===== src/rtl/bcm_sym_packer_if.sv =====
// Symbol-in / word-out handshake bundle for the symbol packer.
// Signal names match the packer's port list.
interface bcm_sym_packer_if #(
  parameter int SYM_W = 2,
  parameter int N_SYM = 4,
  parameter int CNT_W = $clog2(N_SYM) + 1
);
  logic                     in_valid;
  logic [SYM_W-1:0]         in_sym;
  logic                     in_ready;
  logic                     flush;
  logic                     out_valid;
  logic [SYM_W*N_SYM-1:0]   out_word;
  logic [CNT_W-1:0]         out_cnt;
  logic                     out_ready;

  modport master (
    output in_valid, in_sym, flush, out_ready,
    input  in_ready, out_valid, out_word, out_cnt
  );

  modport slave (
    input  in_valid, in_sym, flush, out_ready,
    output in_ready, out_valid, out_word, out_cnt
  );
endinterface


===== src/rtl/bcm_sym_packer.sv =====
// Packs N_SYM converter symbols per word, first symbol in the LSBs.
// One-entry registered output; flush emits a partial word with its count.
module bcm_sym_packer #(
  parameter int SYM_W = 2,
  parameter int N_SYM = 4,
  parameter int CNT_W = $clog2(N_SYM) + 1
) (
  input logic             clk,
  input logic             rst_b,
  bcm_sym_packer_if.slave bus
);
  localparam int WW = SYM_W * N_SYM;

  typedef enum logic [1:0] {
    COLLECT,
    FULL,
    FLUSH_PEND
  } state_t;

  state_t           state, state_n;
  logic [WW-1:0]    acc, acc_n, full_word;
  logic [CNT_W-1:0] cnt, cnt_n;
  logic             flush_pend, fp_n;
  logic             out_valid;
  logic [WW-1:0]    out_word;
  logic [CNT_W-1:0] out_cnt;
  logic             in_ready;
  logic             slot_free;
  logic             load;
  logic [WW-1:0]    ld_word;
  logic [CNT_W-1:0] ld_cnt;

  assign slot_free = ~out_valid | bus.out_ready;

  always_comb begin
    full_word = acc;
    full_word[(N_SYM-1)*SYM_W +: SYM_W] = bus.in_sym;
  end

  always_comb begin
    state_n  = state;
    acc_n    = acc;
    cnt_n    = cnt;
    fp_n     = flush_pend;
    load     = 1'b0;
    ld_word  = acc;
    ld_cnt   = cnt;
    in_ready = 1'b0;
    unique case (state)
      COLLECT: begin
        in_ready = ~bus.flush & ~flush_pend;
        if (bus.flush) begin
          // A flush on an empty accumulator has nothing to emit.
          if (cnt != '0) begin
            if (slot_free) begin
              load  = 1'b1;
              acc_n = '0;
              cnt_n = '0;
            end else begin
              fp_n    = 1'b1;
              state_n = FLUSH_PEND;
            end
          end
        end else if (bus.in_valid) begin
          if (cnt < CNT_W'(N_SYM - 1)) begin
            for (int k = 0; k < N_SYM - 1; k++) begin
              if (cnt == CNT_W'(k)) acc_n[k*SYM_W +: SYM_W] = bus.in_sym;
            end
            cnt_n = cnt + 1'b1;
          end else if (slot_free) begin
            load    = 1'b1;
            ld_word = full_word;
            ld_cnt  = CNT_W'(N_SYM);
            acc_n   = '0;
            cnt_n   = '0;
          end else begin
            acc_n   = full_word;
            cnt_n   = CNT_W'(N_SYM);
            state_n = FULL;
          end
        end
      end
      FULL: begin
        if (slot_free) begin
          load    = 1'b1;
          ld_cnt  = CNT_W'(N_SYM);
          acc_n   = '0;
          cnt_n   = '0;
          state_n = COLLECT;
        end
      end
      FLUSH_PEND: begin
        if (slot_free) begin
          load    = 1'b1;
          acc_n   = '0;
          cnt_n   = '0;
          fp_n    = 1'b0;
          state_n = COLLECT;
        end
      end
      default: state_n = COLLECT;
    endcase
  end

  always_ff @(posedge clk or negedge rst_b) begin
    if (!rst_b) begin
      state      <= COLLECT;
      acc        <= '0;
      cnt        <= '0;
      flush_pend <= 1'b0;
    end else begin
      state      <= state_n;
      acc        <= acc_n;
      cnt        <= cnt_n;
      flush_pend <= fp_n;
    end
  end

  // Load wins over a plain drain, giving back-to-back words without a bubble.
  always_ff @(posedge clk or negedge rst_b) begin
    if (!rst_b) begin
      out_valid <= 1'b0;
      out_word  <= '0;
      out_cnt   <= '0;
    end else if (load) begin
      out_valid <= 1'b1;
      out_word  <= ld_word;
      out_cnt   <= ld_cnt;
    end else if (out_valid && bus.out_ready) begin
      out_valid <= 1'b0;
    end
  end

  assign bus.in_ready  = in_ready;
  assign bus.out_valid = out_valid;
  assign bus.out_word  = out_word;
  assign bus.out_cnt   = out_cnt;
endmodule

===== src/flat_wrapper.sv =====
// flat-port wrapper written by rule: the top's interface ports become plain ports
module bcm_sym_packer_flat 
#(
  parameter int SYM_W = 2,
  parameter int N_SYM = 4,
  parameter int CNT_W = $clog2(N_SYM) + 1
)
  (clk, rst_b, bus_in_valid, bus_in_sym, bus_flush, bus_out_ready, bus_in_ready, bus_out_valid, bus_out_word, bus_out_cnt);
  bcm_sym_packer_if #(.SYM_W(SYM_W), .N_SYM(N_SYM), .CNT_W(CNT_W)) bus_i ();
  input logic clk;
  input logic rst_b;
  input wire logic [$bits(bus_i.in_valid)-1:0] bus_in_valid;
  input wire logic [$bits(bus_i.in_sym)-1:0] bus_in_sym;
  input wire logic [$bits(bus_i.flush)-1:0] bus_flush;
  input wire logic [$bits(bus_i.out_ready)-1:0] bus_out_ready;
  output wire logic [$bits(bus_i.in_ready)-1:0] bus_in_ready;
  output wire logic [$bits(bus_i.out_valid)-1:0] bus_out_valid;
  output wire logic [$bits(bus_i.out_word)-1:0] bus_out_word;
  output wire logic [$bits(bus_i.out_cnt)-1:0] bus_out_cnt;
  assign bus_i.in_valid = bus_in_valid;
  assign bus_i.in_sym = bus_in_sym;
  assign bus_i.flush = bus_flush;
  assign bus_i.out_ready = bus_out_ready;
  assign bus_in_ready = bus_i.in_ready;
  assign bus_out_valid = bus_i.out_valid;
  assign bus_out_word = bus_i.out_word;
  assign bus_out_cnt = bus_i.out_cnt;
  bcm_sym_packer #(.SYM_W(SYM_W), .N_SYM(N_SYM), .CNT_W(CNT_W)) u_core (.clk(clk), .rst_b(rst_b), .bus(bus_i));
endmodule

===== config.mk =====
export PLATFORM = asap7
export DESIGN_NAME = bcm_sym_packer_flat
export DESIGN_NICKNAME = d
export VERILOG_FILES = /design/src/rtl/bcm_sym_packer_if.sv /design/src/rtl/bcm_sym_packer.sv /design/src/flat_wrapper.sv
export SDC_FILE = /design/constraint.sdc
export NUM_CORES = 1
export LEC_CHECK = 0
export BUFFER_PORTS_ARGS = -buffer_cell BUFx2_ASAP7_75t_R
export CAP_MARGIN = 25
export CORE_MARGIN = 1
export CORE_UTILIZATION = 50
export CORNER = BC
export CTS_CLUSTER_DIAMETER = 25
export DETAILED_ROUTE_END_ITERATION = 12
export PLACE_DENSITY_LB_ADDON = 0.15
export RECOVER_POWER = 100
export SYNTH_ARGS = -nofsm -noshare
export SYNTH_HDL_FRONTEND = slang
export SYNTH_SLANG_ARGS = --single-unit

===== constraint.sdc =====
# times in ps, capacitances in fF
create_clock -name clk -period 300 [get_ports clk]
set_input_delay 60 -clock clk [delete_from_list [all_inputs] [get_ports clk]]
set_output_delay 60 -clock clk [all_outputs]
set_load 2 [all_outputs]

== Yosys cells after proc, flatten, opt, wreduce, memory -nomap -nowiden ==
Cells that the tools add are included.
Word-level totals
  input bits: 7
  output and inout port bits: 13
  word-level logic and storage cells: 98
  bits in registers: 26
Cells by class
  equality and inequality tests: 16
  reductions and logical operators: 15
  bitwise gates (word level): 5
  magnitude comparators: 1
  $add $sub $neg: 1
  muxes and demuxes: 50
Operators with widths (count)
  $mux 8: 10
  $mux 3: 10
  $reduce_and 5->1: 5
  $mux 2: 11
  $pmux 8 s2: 1
  $mux 1: 12
  $ne 4x4->1 const B: 3
  $pmux 3 s2: 2
  $mux 6: 1
  $ne 2x1->1 const B: 3
  $ne 3x3->1 const B: 2
  $reduce_bool 2->1: 3
  $ne 2x2->1 const B: 2
  $ne 4x2->1 const B: 1
  $pmux 1 s2: 2
  $pmux 2 s2: 1
  $reduce_and 4->1: 1
  $add 3x1->3 const B: 1
  $eq 3x1->1 const B: 1
  $eq 3x2->1 const B: 1
  $logic_not 3->1: 1
  $lt 3x2->1 const B: 1
  $ne 3x2->1 const B: 1
  $not 1->1: 3
  other kinds (9): 9

== Logic depth before layout (Yosys ltp) ==
Gate-level depths: netlist of run 1.
  depth in word-level cells: 8
  gate-level depth with buffers: 7
  gate-level depth less buffers: 5

== Least setup slack after synthesis of run 1 ==
Ideal clock, no wire load.
  path type: in2reg
  start point: input bus_out_ready
  end point: register u_core.out_word[6], in the netlist u_core.bus.out_word[6]
  stages on the path: 6
  slack: 107.3 ps
  arrival: 177.7 ps
  library setup time: 15.0 ps
  path buffers: 1
  data required time: 285.0 ps
  cells stage by stage: OR2x2 -> AND5x2 -> AO21x1 -> BUFx6f -> OA211x2 -> AOI21x1
Between the ends
  longest elaborated chain between the ends: 6
  elaborated cells on any way between the ends: 12
  those cells by class: 11 x mux; 1 x bitwise
Ends and longest elaborated chain
  from (decl): RTL line flat_wrapper.sv:15  | input wire logic [$bits(bus_i.out_ready)-1:0] bus_out_ready;
  $or 1x1->1 *: RTL line bcm_sym_packer.sv:33  | assign slot_free = ~out_valid | bus.out_ready;
  $mux 1 / $mux 8 (equally long branches)
  $mux 1 / $mux 8 (equally long branches): RTL line bcm_sym_packer.sv:65  | if (cnt < CNT_W'(N_SYM - 1)) begin
  $mux 1 / $mux 8 (equally long branches): RTL line bcm_sym_packer.sv:64  | end else if (bus.in_valid) begin
  $mux 1 / $mux 8 (equally long branches): RTL line bcm_sym_packer.sv:52  | if (bus.flush) begin
  $pmux 1 s2 / $mux 8 (equally long branches): RTL line bcm_sym_packer.sv:49  | unique case (state)
  to (signal assigned): RTL line bcm_sym_packer.sv:127  | out_word <= ld_word;
  to (decl): RTL line bcm_sym_packer.sv:25  | logic [WW-1:0] out_word;
Mark *: on every way between the ends. The rest lies on a longest branch, timed or not.
A chain may end at the register's enable or synchronous reset.

== Worst setup path after layout of run 1 ==
  start point: register u_core.cnt[1]
  end point: register u_core.out_word[2], in the netlist u_core.bus.out_word[2]
Between the ends
  longest elaborated chain between the ends: 5
  elaborated cells on any way between the ends: 11
  those cells by class: 1 x order compare; 9 x mux; 1 x reduce/logical
Ends and longest elaborated chain
  from (decl): RTL line bcm_sym_packer.sv:22  | logic [CNT_W-1:0] cnt, cnt_n;
  from (signal assigned): RTL line bcm_sym_packer.sv:114  | cnt <= cnt_n;
  $lt 3x2->1: RTL line bcm_sym_packer.sv:65
  $mux 1 / $mux 8 (equally long branches): RTL line bcm_sym_packer.sv:65
  $mux 1 / $mux 8 (equally long branches): RTL line bcm_sym_packer.sv:64
  $mux 1 / $mux 8 (equally long branches): RTL line bcm_sym_packer.sv:52
  $pmux 1 s2 / $mux 8 (equally long branches): RTL line bcm_sym_packer.sv:49
Several ways; a longest one is shown, not always the timed one.

==> results of run 1 <==
==> placed cells by master (no fill, tap or decap) <==
master and count:
AO32x2 4, OAI21x1 2, TIEHIx1 26, AO21x1 8
OR3x1 3, OR4x1 1, AND5x1 1, INVx3 1
AND4x1 4, OAI22x1 2, NAND3x1 3, OA22x2 2
AND3x1 4, AO221x1 1, AND2x2 6, INVx1 29
NOR2x1 1, XOR2x2 1, OR2x2 3, DFFASRHQNx1 26
OA21x2 11, AO32x1 2, NAND2x1 18, AOI21x1 5
AO21x2 2, OA211x2 4, BUFx2 22
==> routing by layer <==
metal  up-vias  global-route usage  share of wire
M7           -                   0              0
M6           0                   0              0
M5           0             0.01833          0.033
M4          15             0.01205          0.072
M3          84              0.1216           0.51
M2         765              0.1293           0.39
M1         559                   -              -
==> worst max-delay path by stage <==
stage / start / slack, ps / cells past startpoint / end
floorplan: bus_out_ready / 107 / 6 / u_core.bus.out_word[6]
global placement: bus_out_ready / 81 / 6 / u_core.bus.out_word[7]
detailed placement: bus_out_ready / 78 / 6 / u_core.bus.out_word[7]
CTS: u_core.cnt[2] / 76 / 5 / u_core.bus.out_word[7]
global route: u_core.cnt[1] / 62 / 5 / u_core.bus.out_word[2]
finish: u_core.cnt[1] / 71 / 5 / u_core.bus.out_word[2]
==> cell usage after synthesis (2+ instances only) <==
| master | number |
|---|---|
| OR3x1 | 3 |
| AND3x1 | 4 |
| NAND2x1 | 18 |
| NAND3x1 | 3 |
| AO21x1 | 8 |
| OAI21x1 | 2 |
| OA211x2 | 4 |
| OA21x2 | 11 |
| AOI21x1 | 5 |
| AO32x2 | 4 |
| OA22x2 | 2 |
| OR2x2 | 3 |
| AND4x1 | 4 |
| OAI22x1 | 2 |
| AO21x2 | 2 |
| BUFx6f | 5 |
| INVx1 | 29 |
| DFFASRHQNx1 | 26 |
| AND2x2 | 5 |
| AO32x1 | 2 |
==> power breakdown <==
| group | leakage (nW) | total, mW | switching [mW] | internal, mW |
|---|---|---|---|---|
| combinational | 7.94 | 0.294 | 0.151 | 0.144 |
| clock | 0.179 | 0.0572 | 0.0414 | 0.0158 |
| sequential | 2.90 | 0.234 | 0.0412 | 0.193 |
==> sequential cells by signal, summed over array words and instances (netlist names) <==
register / cells
u_core.bus.out_cnt: 3
u_core.bus.out_word: 8
u_core.flush_pend: 1
u_core.bus.out_valid: 1
u_core.cnt: 3
u_core.state: 2
u_core.acc: 8
==> through the flow <==
step | total power [mW] | util | worst slack [ps]
6_report | 0.5852 | 0.6065 | 71.09
3_5_place_dp | 0.5361 | 0.6051 | 77.65
4_1_cts | 0.5905 | 0.6123 | 75.73
5_1_grt | 0.6075 | 0.6065 | 62.09
2_1_floorplan | 0.4987 | - | 107.3
3_3_place_gp | 0.5317 | 0.6051 | 80.64
==> final cells by class <==
| cell class | instances | area (um^2) | area share |
|---|---|---|---|
| flip-flops and latches | 26 | 9.856 | 0.4038 |
| multi-input cells | 88 | 9.127 | 0.3740 |
| clock buffers | 3 | 0.2187 | 0.008961 |
| repair buffers | 19 | 1.385 | 0.05675 |
| clock inverters | 1 | 0.07290 | 0.002987 |
| inverters | 29 | 1.268 | 0.05197 |
| well taps | 46 | 1.341 | 0.05496 |
| tie cells | 26 | 1.137 | 0.04660 |
==> kinds of logic after synthesis <==
kind of cell,after synthesis
AO/OA/AOI/OAI,43
XOR/XNOR,1
buffers and inverters,36
flip-flops,26
other,1
AND/OR/NAND/NOR,44
==> metrics, run 1 <==
crit path capture type=register; max incr delay on CP=70 ps; post-synthesis compound-gate area fraction=0.2235; PD cells=23980 mW/mm^2; cell taking the most area after synthesis=DFFASRHQNx1; gp weighted congestion=0.4779; Area contributors post-synth=DFFASRHQNx1 46%, NAND2x1 7.3%, INVx1 5.9%, OA21x2 5.2%, BUFx6f 3.4%; Post-synth ARST share=1.000; post-synth top area share=0.4592; ANT nets after route=0; core area=40.24 um^2; Buf+Inv Stages, Crit Path=0; IO Port Bufs=19; CTS Hold Bufs=0; io pins=20; syn avg cell area=about 0.14 um^2; Syn Std Cell Area=roughly 21 um^2; Root Buffer=BUFx2; Critical Path RT=325 ps; clock skew=4.094 ps; CTS resizes=0; post-synthesis adder-cell area fraction=0; vias in the first global route=1302; vias=1423; Final Cell Area=24.41 um^2; Routed WL=335 um; detailed placement HPWL=265.1 um; Pins Over Slew Limit=0; Die ar.=73.12 um^2; Starting Density=0.5333; Area Growth Syn to Fin=13.72%; setup TNS=0 ps; worst vdd ir=6812 uV; xor/xnor share of the synthesized area=0.007473; min cycle time layout=228.9 ps; Max-slew headroom=0.7101; WP data arrival=between 200 and 300 ps; RR Startpoint=u_core.cnt[1]; fin cells=238; Crit-path slowest cell=DFFASRHQNx1; Die Height=about 8.6 um; startpoint types=register; Final Setup Violations=0; M4 WL=between 20 and 25 um; ant diodes=0; filler cell count=238; clk sinks=26; Max-cap violations=0; clk buf depth=2; layout cell share with drive strength beyond 1=0.2917; Die Wd=approximately 8.6 um; worst-case hold slack=roughly 28 ps; clk slew on worst S/H paths=~34 ps; library cells used by synthesis=29; sequential-to-total area share from yosys stat=0.4592; placed cell count=234; drt first-iter violations=18; ys flop type=DFFASRHQNx1; GRT overflow=0; cts bufs inserted=3; TritonCTS clock tree=built; M2 wire length=129 um; RSZ-0062 raised after global routing=no; DR WL/cell=1.408 um; final count of hold timing violations=0; simple-gate portion of the synthesized area=0.2052; R2R depth=5; reg-to-reg endpoint=u_core.bus.out_word[2]; Site Rows=23; post-synthesis cell count=roughly 150; Total GRT Usage=0.05805; critical path type=reg2reg; CP delay by family, top=compound AO/OA/AOI/OAI gates; leakage power=11.02 nW; number of synthesis warnings=1; status=finished clean; Yosys reg bits=26; H-tree depth=1; CP max FO=14; post-detailed-route DRC marker count=0; fin nets=200; first-pass GRT wire length=568 um; Cell Area, Placed=24.35 um^2; Pre-Repair DR Iteration Count=2; main combinational cell family by area after synthesis=compound AO/OA/AOI/OAI gates; Final period util=0.7630; vias per inst=5.979; Fmax achieved=4369 MHz; largest net degree at the start of global routing=27; Worst R2R Setup Slack=71 ps; M3 wire len=170 um; crit-path cells=OAI21x1, AND5x1, AOI21x1, NAND2x1, OA21x2; Worst-Margin Slew=92.76 ps; number of buffers added for setup after CTS=0; Hold Path Class=in2async; Clock Latency Late Sink=between 30 and 40 ps
Power figures use the tool's default switching activity.
==> run 2, diff against run 1 <==
- clock period: 300 -> 205 ps (I/O delays scaled with it)
==> metrics, run 2 (synthesized netlist as in run 1, its figures left out) <==
Final period util=0.9772 (+0.2142); worst vdd ir=9288 uV (+36%); most frequent cells in the layout=29 x INVx1, 26 x DFFASRHQNx1, 26 x TIEHIx1, 23 x BUFx2, 18 x NAND2x1; DR WL/cell=1.450 um (+3.0%); Routed WL=361 um (+7.8%); layout cell share with drive strength beyond 1=0.3350 (+0.04331); biggest regs=u_core.acc: 8 flops, u_core.bus.out_word: 8 flops; Crit-path slowest cell=DFFASRHQNx1; crit path capture type=register; drt first-iter violations=21 (+3); RSZ-0062 raised after global routing=no; final count of hold timing violations=0 (unchanged); setup TNS=0 ps (unchanged); commonest non-fill, non-tap cell in the layout=INVx1; critical path type=reg2reg; Die Wd=8.551 um (unchanged); largest net degree at the start of global routing=27 (unchanged); H-tree depth=1 (unchanged); clk buf depth=2 (unchanged); CP max FO=12 (-2); vias per inst=5.968 (-0.19%); min cycle time layout=200.3 ps (-28.58 ps); crit-path cells=NAND3x1, OR3x1, OA211x2, NAND2x1, AO32x1; TritonCTS clock tree=built; Critical Path RT=233 ps (-92 ps); GRT overflow=0 (unchanged); WP data arrival=228 ps (-26 ps); PD cells=34590 mW/mm^2 (+44%); Pins Over Slew Limit=0 (unchanged); Die ar.=73.12 um^2 (unchanged); CTS Hold Bufs=0 (unchanged); io pins=20 (unchanged); post-detailed-route DRC marker count=0 (unchanged); clock skew=3.900 ps (-0.1937 ps); Max-cap violations=0 (unchanged); Area Growth Syn to Fin=19.22%; CTS resizes=0 (unchanged); Pre-Repair DR Iteration Count=2 (unchanged); total power=0.8850 mW (+51%); leakage power=12.40 nW (+13%); max incr delay on CP=61 ps (-9 ps); register area=9.856 um^2 (unchanged); vias in the first global route=1439 (+11%); status=finished clean; Fmax achieved=4992 MHz (+14%); ant diodes=0 (unchanged); startpoint types=register; vias=1486 (+4.4%); clk sinks=26 (unchanged); first-pass GRT wire length=623 um (+9.7%); Clock Latency Late Sink=38 ps (about the same); Multi-input gate area=9.360 um^2 (+2.6%); Final Setup Violations=0 (unchanged); filler cell count=230 (-3.4%); Site Rows=23 (unchanged); Total GRT Usage=0.06374 (+0.005692); fin nets=211 (+5.5%); Starting Density=0.5333 (unchanged); clk slew on worst S/H paths=33 ps (about the same); Hold Path Class=in2async; Max-slew headroom=0.7269 (+0.01683); cts bufs inserted=3 (unchanged); gp weighted congestion=0.4870 (+1.9%); Worst-Margin Slew=87.38 ps (-5.384 ps); Root Buffer=BUFx2; core area=40.24 um^2 (unchanged); detailed placement HPWL=276 um (+4.1%); ANT nets after route=0 (unchanged); Die Height=8.551 um (unchanged); IO Port Bufs=19 (unchanged)
-- run 2: worst paths after layout --
path / from / to / slack, ps / depth (start not counted)
max: u_core.cnt[1] / u_core.cnt[2] / 5 / 5
min: rst_b / u_core.bus.out_word[5] / 11 / 1
max reg2reg: u_core.cnt[1] / u_core.cnt[2] / 5 / 5
min reg2reg: u_core.acc[1] / u_core.acc[1] / 40 / 1
max in group asynchronous: rst_b / u_core.flush_pend / 174 / 1
min in group clk: bus_flush / u_core.state[1] / 20 / 3
-- run 2: layer usage --
layer  vias up  GRT usage  wire length (um)
M2         802     0.1323               130
M4          17    0.01205                26
M7           -          0                 0
M3          86     0.1406               190
M5           0    0.02291                14
M6           0          0                 0
M1         581          -                 -
-- run 2: layout make-up --
cell class	instances	share of cell area
Clock buffer	3	0.008547
Clock inverter	1	0.002849
Inverter	29	0.04957
Multi-Input combinational cell	88	0.3658
Sequential cell	26	0.3852
Tap cell	46	0.05242
Tie cell	26	0.04444
Timing Repair Buffer	30	0.09117
-- run 2: repair_timing --
item | 4_1_cts | 5_1_grt
setup buffers | 0 | 2
endpoints found under the setup margin | 0 | 2
hold endpoints to repair | 0 | 0
-- run 2: metrics by stage --
step / cells / worst slack, ps / hold WS (ps) / utilization / cell area (um^2)
floorplan: 176 / 16.92 / 24.10 / - / 22.56
global placement: 243 / 10.97 / 39.24 / 0.6246 / 25.14
detailed placement: 243 / 7.058 / 39.81 / 0.6246 / 25.14
CTS: 247 / 5.934 / 11.43 / 0.6319 / 25.43
global route: 249 / 1.083 / 11.18 / 0.6359 / 25.59
finish: 249 / 4.676 / 11.46 / 0.6359 / 25.59
-- run 2: worst max-delay path: cells and delay by family, from the launching register on --
family,cells,cell delay (ps)
flip-flops,1,61
AND/OR/NAND/NOR,3,62
AO/OA/AOI/OAI,2,64
-- run 2: power breakdown --
| part | internal, mW | total (mW) | switching, mW |
|---|---|---|---|
| combinational | 0.231 | 0.465 | 0.235 |
| clock | 0.0230 | 0.0825 | 0.0595 |
| sequential | 0.282 | 0.337 | 0.0551 |
| total | 0.536 | 0.885 | 0.349 |
==> run 3, diff against run 2 <==
- BUFFER_PORTS_ARGS: -buffer_cell BUFx2_ASAP7_75t_R -> -buffer_cell BUFx4_ASAP7_75t_R
- CTS_CLUSTER_DIAMETER: 25 -> unset
- clock period: 205 -> 210 ps (I/O delays scaled with it)
==> metrics, run 3 (synthesized netlist as in run 1, its figures left out) <==
status=finished clean; min cycle time layout=203.5 ps (+3.180 ps); Place WS=9.057 ps (+1.999 ps); switch share=0.3828 (-0.01194); fin nets=209 (-0.95%); Die Wd=8.551 um (unchanged); Routed WL=371 um (+2.8%); clk sinks=26 (unchanged); gp weighted congestion=0.4933 (+1.3%); Max-slew headroom=0.7314 (+0.004406); Pins Over Slew Limit=0 (unchanged); setup TNS=0 ps (unchanged); CTS resizes=0 (unchanged); Hold Path Class=in2async; Final Setup Violations=0 (unchanged); worst vdd ir=8951 uV (-3.6%); startpoint types=register; M3 wire len=203 um (+6.8%); Starting Density=0.5333 (unchanged); logic gate share of total power=0.542 (+0.016); Clk pwr share=0.090 (-0.003); filler cell count=241 (+4.8%); drt first-iter violations=46 (+120%); Max-cap violations=0 (unchanged); detailed placement HPWL=288.7 um (+4.6%); M4 WL=23 um (-12%); final count of hold timing violations=0 (unchanged); Die ar.=73.12 um^2 (unchanged); number of buffers added for setup after CTS=0 (unchanged); Sequential Power Share=0.368 (-0.013); vias=1460 (-1.7%); most frequent cells in the layout=29 x INVx1, 26 x DFFASRHQNx1, 26 x TIEHIx1, 18 x NAND2x1, 18 x BUFx4; DR WL/cell=1.502 um (+3.6%); commonest non-fill, non-tap cell in the layout=INVx1; ant diodes=0 (unchanged); clock skew=3.456 ps (-0.4440 ps); CP max FO=12 (unchanged); leakage power=12.65 nW (+2.1%); Die Height=8.551 um (unchanged); post-detailed-route DRC marker count=0 (unchanged); first-pass GRT wire length=625 um (+0.32%); layout cell share with drive strength beyond 1=0.3284 (-0.006617); GRT overflow=0 (unchanged); final setup margin=6.496 ps (+1.820 ps); crit path capture type=register; cts bufs inserted=3 (unchanged); clk buf depth=2 (unchanged); fin util=0.6442 (+0.008333); biggest regs=u_core.acc: 8 flops, u_core.bus.out_word: 8 flops; largest net degree at the start of global routing=27 (unchanged); internal power=0.5506 mW (+2.8%); io pins=20 (unchanged); Worst-Margin Slew=85.97 ps (-1.410 ps); RSZ-0062 raised after global routing=no; ANT nets after route=0 (unchanged); clk slew on worst S/H paths=33 ps (about the same); H-tree depth=1 (unchanged); vias in the first global route=1400 (-2.7%); Site Rows=23 (unchanged); WP data arrival=228 ps (about the same); Pre-Repair DR Iteration Count=3 (+1); PD cells=34410 mW/mm^2 (-0.51%); switching power=0.3414 mW (-2.3%); Area Growth Syn to Fin=20.79%; Critical Path RT=235 ps (+2 ps); Fmax achieved=4914 MHz (-1.6%); Root Buffer=BUFx2; IO Port Bufs=19 (unchanged); Multi-input gate area=9.360 um^2 (unchanged); Total GRT Usage=0.06499 (+0.001255); core area=40.24 um^2 (unchanged); TritonCTS clock tree=built; M2 wire length=133 um (+2.3%); critical path type=reg2reg; register area=9.856 um^2 (unchanged); vias per inst=5.911 (-0.95%); Clock Latency Late Sink=37 ps (about the same); CTS Hold Bufs=0 (unchanged); Final period util=0.9691 (-0.008123)
[run 3: power by group through the flow]
| stage | combinational (mW) | sequential (mW) | clock [mW] |
|---|---|---|---|
| after floorplan | 0.390 | 0.323 | 0 |
| after global placement | 0.478 | 0.333 | 0 |
| after detailed placement | 0.485 | 0.335 | 0 |
| after CTS | 0.487 | 0.329 | 0.0821 |
| after global routing | 0.506 | 0.334 | 0.0859 |
| final | 0.483 | 0.329 | 0.0802 |
[run 3: critical path, stage by stage, from the launching register on]
cell and delay, ps:
DFFASRHQNx1 63, NAND2x1 14, OR3x1 25, OA211x2 43, NAND2x1 21, AO32x1 22
[run 3: stage by stage]
stage	instances	hold WS, ps	power [mW]	instance area, um^2
final	247	12.22	0.8920	25.92
after global routing	247	12.16	0.9258	25.92
after CTS	246	6.905	0.8980	25.89
after detailed placement	242	39.75	0.8200	25.60
after global placement	242	39.15	0.8112	25.60
after floorplan	176	25.10	0.7124	22.56
[run 3: cell type report]
cell class,count,share of cell area
multi-input cells,88,0.3611
flip-flops and latches,26,0.3802
clock buffers,3,0.008436
clock inverters,1,0.002812
repair buffers,28,0.1029
tie cells,26,0.04387
well taps,46,0.05174
inverters,29,0.04893
[run 3: per-layer routing]
layer | GRT usage | up-vias | part of all wire
M1 | - | 577 | -
M6 | 0 | 0 | 0
M4 | 0.01425 | 12 | 0.062
M2 | 0.1333 | 801 | 0.36
M7 | 0 | - | 0
M3 | 0.1460 | 70 | 0.55
M5 | 0.01947 | 0 | 0.030
[run 3: path summary, 6_finish.rpt]
kind	from	endpoint	slack, ps	cells past startpoint
max	u_core.state[0]	u_core.cnt[0]	6	5
min	rst_b	u_core.bus.out_word[6]	12	1
max reg2reg	u_core.state[0]	u_core.cnt[0]	6	5
min reg2reg	u_core.acc[0]	u_core.acc[0]	40	1
max in group asynchronous	rst_b	u_core.acc[0]	179	1
min in group clk	bus_flush	u_core.state[1]	25	3
